==> config.mk <==
export PLATFORM = asap7
export DESIGN_NAME = operand_fifo_flat
export DESIGN_NICKNAME = d
export VERILOG_FILES = /design/src/rtl/operand_fifo_pkg.sv /design/src/rtl/operand_fifo_if.sv /design/src/rtl/operand_fifo_ptr.sv /design/src/rtl/operand_fifo.sv /design/src/flat_wrapper.sv
export SDC_FILE = /design/constraint.sdc
export NUM_CORES = 1
export LEC_CHECK = 0
export BUFFER_PORTS_ARGS = -buffer_cell BUFx4_ASAP7_75t_R
export CORE_MARGIN = 1.5
export CORE_UTILIZATION = 40
export CORNER = TC
export CTS_CLUSTER_SIZE = 40
export DETAILED_ROUTE_END_ITERATION = 8
export GPL_TIMING_DRIVEN = 0
export HOLD_SLACK_MARGIN = 12.0
export PLACE_DENSITY = 0.58
export SYNTH_ARGS = -nofsm -noshare
export SYNTH_HDL_FRONTEND = slang
export SYNTH_SLANG_ARGS = --single-unit
export TNS_END_PERCENT = 100
==> constraint.sdc <==
# times in ps, capacitances in fF
create_clock -name CLK -period 450 [get_ports CLK]
set_input_delay 67.5 -clock CLK [delete_from_list [all_inputs] [get_ports CLK]]
set_output_delay 67.5 -clock CLK [all_outputs]
set_load 3 [all_outputs]
==> src/rtl/operand_fifo_pkg.sv <==
// Shared width helpers and pointer arithmetic for the operand FIFO.
// Pointers wrap explicitly, so DEPTH does not need to be a power of two.
package operand_fifo_pkg;

    // Width of a counter holding 0..depth inclusive.
    function automatic int cnt_width(input int depth);
        return $clog2(depth + 1);
    endfunction

    function automatic int ptr_width(input int depth);
        return (depth < 2) ? 1 : $clog2(depth);
    endfunction

    function automatic int unsigned ptr_wrap_inc(input int unsigned ptr, input int unsigned depth);
        return (ptr >= depth - 1) ? 0 : ptr + 1;
    endfunction

endpackage

==> src/rtl/operand_fifo_if.sv <==
// Producer/consumer port bundle of the operand FIFO.
// master is the pipeline side, slave is the FIFO itself.
interface operand_fifo_if
    import operand_fifo_pkg::*;
#(
    parameter int WL    = 8,
    parameter int DEPTH = 8
);
    localparam int CW = cnt_width(DEPTH);

    logic [WL-1:0] in;
    logic          wr_en;
    logic          rd_en;
    logic [WL-1:0] out;
    logic          empty;
    logic          full;
    logic          almost_full;
    logic [CW-1:0] count;
    logic          overflow;
    logic          underflow;

    modport master (
        output in, wr_en, rd_en,
        input  out, empty, full, almost_full, count, overflow, underflow
    );

    modport slave (
        input  in, wr_en, rd_en,
        output out, empty, full, almost_full, count, overflow, underflow
    );

endinterface

==> src/rtl/operand_fifo_ptr.sv <==
// Wrapping storage pointer: counts 0..DEPTH-1 and returns to 0.
module fifo_ptr
    import operand_fifo_pkg::*;
#(
    parameter int DEPTH = 8,
    parameter int PW    = ptr_width(DEPTH)
) (
    input  logic          CLK,
    input  logic          RST,
    input  logic          inc,
    output logic [PW-1:0] ptr
);

    logic [PW-1:0] ptr_reg;

    always_ff @(posedge CLK) begin
        if (RST) begin
            ptr_reg <= '0;
        end else if (inc) begin
            ptr_reg <= PW'(ptr_wrap_inc(32'(ptr_reg), 32'(DEPTH)));
        end
    end

    assign ptr = ptr_reg;

endmodule

==> src/rtl/operand_fifo.sv <==
// First-word-fall-through operand FIFO between ALU pipeline stages.
// Head word is presented combinationally; status flags decode the registered count.
module operand_fifo
    import operand_fifo_pkg::*;
#(
    parameter int WL       = 8,
    parameter int DEPTH    = 8,
    parameter int AF_LEVEL = 6
) (
    input  logic          CLK,
    input  logic          RST,
    operand_fifo_if.slave bus
);

    localparam int CW = cnt_width(DEPTH);
    localparam int PW = ptr_width(DEPTH);

    logic [WL-1:0] mem_reg [DEPTH];
    logic [CW-1:0] count_reg;
    logic [CW-1:0] count_next;
    logic          overflow_reg;
    logic          underflow_reg;
    logic [PW-1:0] wr_ptr;
    logic [PW-1:0] rd_ptr;
    logic          empty;
    logic          full;
    logic          do_wr;
    logic          do_rd;

    assign empty = (count_reg == '0);
    assign full  = (count_reg == CW'(DEPTH));

    // A pop in the same cycle frees the slot, so a full FIFO still accepts the push.
    assign do_wr = bus.wr_en & (~full | bus.rd_en);
    assign do_rd = bus.rd_en & ~empty;

    fifo_ptr #(.DEPTH(DEPTH), .PW(PW)) u_wr_ptr (
        .CLK (CLK),
        .RST (RST),
        .inc (do_wr),
        .ptr (wr_ptr)
    );

    fifo_ptr #(.DEPTH(DEPTH), .PW(PW)) u_rd_ptr (
        .CLK (CLK),
        .RST (RST),
        .inc (do_rd),
        .ptr (rd_ptr)
    );

    always_ff @(posedge CLK) begin
        if (!RST && do_wr) begin
            mem_reg[wr_ptr] <= bus.in;
        end
    end

    always_comb begin
        count_next = count_reg;
        if (do_wr && !do_rd) begin
            count_next = count_reg + CW'(1);
        end else if (do_rd && !do_wr) begin
            count_next = count_reg - CW'(1);
        end
    end

    always_ff @(posedge CLK) begin
        if (RST) begin
            count_reg     <= '0;
            overflow_reg  <= 1'b0;
            underflow_reg <= 1'b0;
        end else begin
            count_reg     <= count_next;
            overflow_reg  <= bus.wr_en & full & ~bus.rd_en;
            underflow_reg <= bus.rd_en & empty;
        end
    end

    assign bus.empty       = empty;
    assign bus.full        = full;
    assign bus.almost_full = (count_reg >= CW'(AF_LEVEL));
    assign bus.count       = count_reg;
    assign bus.overflow    = overflow_reg;
    assign bus.underflow   = underflow_reg;
    assign bus.out         = empty ? '0 : mem_reg[rd_ptr];

endmodule

==> src/flat_wrapper.sv <==
// flat-port wrapper written by rule: the top's interface ports become plain ports
module operand_fifo_flat import operand_fifo_pkg::*;
#(
    parameter int WL       = 8,
    parameter int DEPTH    = 8,
    parameter int AF_LEVEL = 6
)
  (CLK, RST, bus_in, bus_wr_en, bus_rd_en, bus_out, bus_empty, bus_full, bus_almost_full, bus_count, bus_overflow, bus_underflow);
  operand_fifo_if #(.WL(WL), .DEPTH(DEPTH)) bus_i ();
  input  logic CLK;
  input  logic RST;
  input wire logic [$bits(bus_i.in)-1:0] bus_in;
  input wire logic [$bits(bus_i.wr_en)-1:0] bus_wr_en;
  input wire logic [$bits(bus_i.rd_en)-1:0] bus_rd_en;
  output wire logic [$bits(bus_i.out)-1:0] bus_out;
  output wire logic [$bits(bus_i.empty)-1:0] bus_empty;
  output wire logic [$bits(bus_i.full)-1:0] bus_full;
  output wire logic [$bits(bus_i.almost_full)-1:0] bus_almost_full;
  output wire logic [$bits(bus_i.count)-1:0] bus_count;
  output wire logic [$bits(bus_i.overflow)-1:0] bus_overflow;
  output wire logic [$bits(bus_i.underflow)-1:0] bus_underflow;
  assign bus_i.in = bus_in;
  assign bus_i.wr_en = bus_wr_en;
  assign bus_i.rd_en = bus_rd_en;
  assign bus_out = bus_i.out;
  assign bus_empty = bus_i.empty;
  assign bus_full = bus_i.full;
  assign bus_almost_full = bus_i.almost_full;
  assign bus_count = bus_i.count;
  assign bus_overflow = bus_i.overflow;
  assign bus_underflow = bus_i.underflow;
  operand_fifo #(.WL(WL), .DEPTH(DEPTH), .AF_LEVEL(AF_LEVEL)) u_core (.CLK(CLK), .RST(RST), .bus(bus_i));
endmodule
==> results.toml, run 1 <==
[logic_synthesis]
yosys.area.top_type = "DFFHQNx1"
ys_types = 28
synth_common_cells = "79 x DFFHQNx1, 71 x AO21x1, 51 x NOR2x1"
avgSynthCellArea_sq_um = 0.128
ys_ff_latch = 79
yosys_warnings = 1
yosysTopAreaCellShare_pct = 42.1
synth.most_common_cell = "DFFHQNx1"
syn_inst = 427
synth.net_count = 440
netlist_area_sq_um = 54.8
synth_ff_type = "DFFHQNx1"
synthArstFlopShare_pct = 0
synth_area_leaders = "DFFHQNx1 42%, AO21x1 11%, NOR2x1 8.1%"
ys_seq_area_share_pct = 42.1

[die]
row_count = 42
die_w_microns = 14.7
fp.dieArea_sq_um = 216
io-pin-count = 29
start_util_pct = 41.4
die_y_microns = 14.7
core-area_sq_um = 132

[setup_path]
crit_chain = "BUFx2, NAND2x1, OA211x2, OR3x1, OA211x2, BUFx4"
max_stage_delay_ps = 72
critPathSlowestCell = "DFFHQNx1"
r2r_slack_ps = 91
endpoint_kind = "primary output"
required_ps = 383
timing.rr.start = "u_core.bus.count[0]"
cpMostUsedCell = "OA211x2"
r2r-end = "u_core.bus.count[2]"
arrival_ps = 341
path_class = "reg2out"
startpoint_type = "register"
worst_r2r_path_depth = 12
crit_path_max_fanout = 10
path_buf_inv = 2
crit_family = "buffers and inverters"

[drt]
routed-via-count = 3703
routedWlPerCell_microns = 1.95
drc = 0
wl_microns = 1080
drt_first_pass_iters = 2
drt_iter0_markers = 100
via_per_inst = 6.70
ant_nets = 0

[grt]
gr-usage-all-layers_pct = 6.35
overflow = 0
grt_pass1_vias = 3419
grt_max_degree = 13
grt_pass1_wl_microns = 1700

[clock_network]
cts.sinks = 79
cts_htree_levels = 3
cts_buffers = 9
cts_hold_buffers = 0
cts_tree = "built"
cts.repair.resized = 0
path_clk_slew_ps = 24
clk_latency_ps = 63
cts_setup_buffers = 0
ctsLongestPathBuffers = 2
clock-root-buffer = "BUFx4"

[timing]
fin_crit_sh_pct = 90.7
hold_violations = 0
fmax_mhz = 2450
setup_tns_ps = 0
slew_viol_final = 0
layout_min_cycle_time_ps = 408
skew_ps = 3.71
finalHoldWorstSlack_ps = 29.6
finalSetupViolCount = 0
max_slew.worst_pin.slew_ps = 92.5
relSlewSlack_pct = 71.1
rsz0062_at_grt = "no"

[placement]
io_buffer_count = 26
placed_area_sq_um = 59.9
hpwlAfterDp_microns = 800
place_congestion = 0.521

[layout]
largest_register_ff_count = 64
design_area_sq_um = 61.5
diodes = 0
drive_gt1_share_pct = 32.6
area_growth_pct = 12.3
fin_nets = 477

[power_and_ir_drop]
ir_worst_vdd_mv = 3.11
p_per_area_mw_per_mm2 = 12700
cellLeakagePower_nw = 55.2

[hold_path]
hold_path_depth = 2
hold_class = "in2reg"
holdPathEnd = "u_core.bus.underflow"
worstHoldStart = "bus_rd_en"

[status]
status = "finished clean"

[run]
maxCapViolCount = 0
## metrics by stage
step | power [mW] | worst slack, ps | utilization [%] | instances
3_5_place_dp | 0.660 | 86.5 | 45.3 | 537
4_1_cts | 0.784 | 41.5 | 46.5 | 553
3_3_place_gp | 0.658 | 91.3 | 45.3 | 537
5_1_grt | 0.807 | 29.7 | 46.5 | 553
2_1_floorplan | 0.587 | 106 | - | 427
6_report | 0.778 | 42.0 | 46.5 | 553
## worst max-delay path by stage
stage | start | endpoint | slack [ps] | depth (start not counted)
after detailed placement | u_core.bus.count[0] | u_core.bus.count[2] | 86 | 12
after global placement | u_core.bus.count[0] | u_core.bus.count[2] | 91 | 12
after global routing | register | bus_out[0] | 30 | 6
after floorplan | u_core.bus.count[0] | u_core.bus.count[2] | 106 | 12
final | register | bus_out[0] | 42 | 6
after CTS | register | bus_out[0] | 42 | 6
## cells in the final DEF (no fill, tap or decap)
| cell type | netlist | routed |
|---|---|---|
| INVx3 | 0 | 2 |
| BUFx10 | 0 | 1 |
| INVx1 | 47 | 47 |
| OA211x2 | 34 | 34 |
| AO21x2 | 4 | 4 |
| OA31x2 | 1 | 1 |
| XNOR2x2 | 5 | 5 |
| OR3x1 | 9 | 9 |
| AO22x1 | 1 | 1 |
| INVx2 | 1 | 1 |
| AND4x1 | 6 | 6 |
| OAI21x1 | 1 | 1 |
| AND5x2 | 2 | 2 |
| OA21x2 | 25 | 25 |
| BUFx4 | 0 | 35 |
| OR4x1 | 2 | 2 |
| NAND3x2 | 1 | 1 |
| XOR2x2 | 1 | 1 |
| NOR2x1 | 51 | 51 |
| OR2x2 | 3 | 3 |
| AND3x1 | 9 | 9 |
| DFFHQNx1 | 79 | 79 |
| NAND2x1 | 37 | 37 |
| NAND3x1 | 1 | 1 |
| AO221x1 | 1 | 1 |
| AO21x1 | 71 | 71 |
| BUFx6f | 10 | 10 |
| BUFx4f | 0 | 2 |
| INVx6 | 1 | 1 |
| AND2x2 | 5 | 5 |
| FAx1 | 1 | 1 |
| BUFx2 | 18 | 20 |
## layer usage
layer  global-route usage [%]  share of wire (%)  routed length [microns]
M4                       2.26                6.0                       65
M3                       12.3                 48                      515
M2                       14.7                 44                      479
M5                       1.69                1.9                       20
M6                          0                  0                        0
M7                          0                  0                        0
## area by class of cell
| class | instances | area, sq um |
|---|---|---|
| clock buffer | 14 | 1.50 |
| buffer | 28 | 2.77 |
| sequential | 79 | 23.0 |
| multi-input combinational | 271 | 26.7 |
| timing repair buffer | 26 | 2.65 |
| tap | 84 | 2.45 |
| fill | 692 | 70.7 |
| clock inverter | 2 | 0.146 |
| inverter | 49 | 2.23 |
## worst reg2reg max path, stage by stage, from the launching register on
cell and delay, ps:
DFFHQNx1 76, NAND3x2 22, OR2x2 29, BUFx6f 22, INVx6 12, AND3x1 27
NOR2x1 15, FAx1 28, INVx1 18, AND4x1 20, AO221x1 32, XNOR2x2 29
AND2x2 19
## logic make-up after synthesis
family	Yosys count	synth area share (%)
xor gates and xnor gates	6	1.76
buffers and inverters	77	9.13
and+or+nand+nor	126	21.6
AOI/OAI and AO/OA	138	25.1
DFF	79	42.1
adders and majority gates	1	0.373
## report_power, final
part	internal, mW	leakage, nW	total (mW)	switching, mW
clock network	0.0594	1.94	0.130	0.0702
logic	0.179	35.7	0.324	0.145
registers	0.289	17.6	0.325	0.0361
Note: power is estimated with default switching activity, not from simulation.
==> run 2, diff against run 1 <==
--- a/config.mk
+++ b/config.mk
@@ -7,13 +7,13 @@
 export LEC_CHECK = 0
 export BUFFER_PORTS_ARGS = -buffer_cell BUFx4_ASAP7_75t_R
 export CORE_MARGIN = 1.5
-export CORE_UTILIZATION = 40
+export CORE_UTILIZATION = 41
 export CORNER = TC
 export CTS_CLUSTER_SIZE = 40
 export DETAILED_ROUTE_END_ITERATION = 8
 export GPL_TIMING_DRIVEN = 0
 export HOLD_SLACK_MARGIN = 12.0
-export PLACE_DENSITY = 0.58
+export PLACE_DENSITY = 0.59
 export SYNTH_ARGS = -nofsm -noshare
 export SYNTH_HDL_FRONTEND = slang
 export SYNTH_SLANG_ARGS = --single-unit
==> run 2 against run 1 <==
Clock power is 12% higher. Combinational power about the same. Register-to-register slack gained 2 ps. Critical path type unchanged. Maximum frequency grew 1.5%. Critical path depth stayed put. First-iteration DRC count decreased by 32%. Worst hold slack worse by 1.1 ps.
==> results.toml, run 2 (same netlist as run 1, synthesis figures left out) <==
[clock_network]
clock-root-buffer = "BUFx4"
cts_hold_buffers = 0
cts_tree = "built"
cts_htree_levels = 3
cts_setup_buffers = 0
cts.repair.resized = 0
clk_latency_ps = 64
ctsLongestPathBuffers = 2
cts.sinks = 79
cts_buffers = 9
path_clk_slew_ps = 24

[timing]
max_slew.worst_pin.slew_ps = 88.1
finalSetupViolCount = 0
fmax_mhz = 2490
skew_ps = 3.67
layout_min_cycle_time_ps = 402
setup_tns_ps = 0
fin_crit_sh_pct = 89.3
hold_violations = 0
rsz0062_at_grt = "no"
relSlewSlack_pct = 72.5
slew_viol_final = 0

[layout]
mostFrequentLayoutCell = "DFFHQNx1"
drive_gt1_share_pct = 32.6
final_util_pct = 47.4
area_growth_pct = 12.8
fin_nets = 477
largest_register_ff_count = 64
diodes = 0
layout_common_cells = "79 x DFFHQNx1, 71 x AO21x1, 51 x NOR2x1, 47 x INVx1, 37 x NAND2x1"

[setup_path]
r2r_slack_ps = 93
cpMostUsedCell = "OA211x2"
endpoint_kind = "primary output"
timing.rr.start = "u_core.bus.count[0]"
startpoint_type = "register"
max_stage_delay_ps = 69
crit_path_max_fanout = 10
worst_r2r_path_depth = 12
path_buf_inv = 2
arrival_ps = 334
r2r-end = "u_core.bus.count[2]"
critPathSlowestCell = "DFFHQNx1"
cp.depth = 6
required_ps = 383
crit_family = "buffers and inverters"
crit_chain = "BUFx2, NAND2x1, OA211x2, OR3x1, OA211x2, BUFx4"
path_class = "reg2out"

[die]
die_w_microns = 14.6
core-area_sq_um = 130
die_y_microns = 14.6
start_util_pct = 42.0
fp.dieArea_sq_um = 212
io-pin-count = 29
row_count = 42

[drt]
routed-via-count = 3590
ant_nets = 0
routedWlPerCell_microns = 1.88
drc = 0
drt_iter0_markers = 68
drt_first_pass_iters = 3
wl_microns = 1040
via_per_inst = 6.49

[hold_path]
worstHoldStart = "bus_rd_en"
hold_class = "in2reg"
holdPathEnd = "u_core.bus.underflow"
hold_path_depth = 2

[run]
maxCapViolCount = 0

[power_and_ir_drop]
cellLeakagePower_nw = 55.7
p_per_area_mw_per_mm2 = 12800
ir_worst_vdd_mv = 3.31

[placement]
io_buffer_count = 26
place_congestion = 0.535
hpwlAfterDp_microns = 787

[grt]
grt_pass1_vias = 3494
grt_max_degree = 14
overflow = 0
grt_pass1_wl_microns = 1680
gr-usage-all-layers_pct = 6.31

[status]
status = "finished clean"
==> run 2: cell count changes in the layout (fill, tap and decap cells not counted) <==
cell / before / now
BUFx10: 1 / 3
BUFx4f: 2 / 1
BUFx2: 20 / 18
INVx5: 0 / 1
==> run 2: routing by layer <==
metal / global-route usage (%) / up-vias / part of all wire, % / routed length [microns]
M5: 2.41 / 0 / 2.6 / 27
M1: - / 1496 / - / -
M4: 1.93 / 18 / 5.8 / 60
M7: 0 / - / 0 / 0
M2: 14.2 / 1962 / 43 / 447
M3: 12.2 / 114 / 48 / 503
M6: 0 / 0 / 0 / 0
==> run 2: worst max path at each step <==
stage                              from                   to  slack (ps)
floorplan           u_core.bus.count[0]  u_core.bus.count[2]         106
global placement    u_core.bus.count[0]  u_core.bus.count[2]          93
detailed placement  u_core.bus.count[0]  u_core.bus.count[2]          90
CTS                            register           bus_out[3]          43
global route                   register           bus_out[3]          34
finish                         register           bus_out[1]          48
==> run 2: where the power goes <==
group	internal, mW	switching [mW]
Clock	0.0709	0.0740
Combinational	0.179	0.144
Sequential	0.289	0.0357
Total	0.539	0.253
==> run 2: metrics by stage <==
step                area [sq um]  hold slack (ps)  total power [mW]  std cells  setup slack [ps]
floorplan                   54.8             64.3             0.587        427               106
global placement            59.9             65.5             0.658        537              92.7
detailed placement          59.9             65.3             0.659        537              89.9
CTS                         61.8             25.8             0.799        553              43.0
global route                61.8             23.4             0.823        553              34.0
finish                      61.8             28.5             0.792        553              48.1
==> run 2: worst register-to-register path, stage by stage, from the launching register on <==
cell	delay, ps
DFFHQNx1	76
NAND3x2	22
OR2x2	29
BUFx6f	22
INVx6	12
AND3x1	27
NOR2x1	15
FAx1	28
INVx1	17
AND4x1	20
AO221x1	31
XNOR2x2	29
AND2x2	19
==> run 2: final cells by class <==
| cell class | count | area (sq um) |
|---|---|---|
| fillers | 693 | 68.7 |
| multi-input cells | 271 | 26.7 |
| flip-flops and latches | 79 | 23.0 |
| plain buffers | 28 | 2.77 |
| repair buffers | 26 | 2.65 |
| well taps | 84 | 2.45 |
| inverters | 49 | 2.23 |
| clock buffers | 13 | 1.65 |
| clock inverters | 3 | 0.248 |
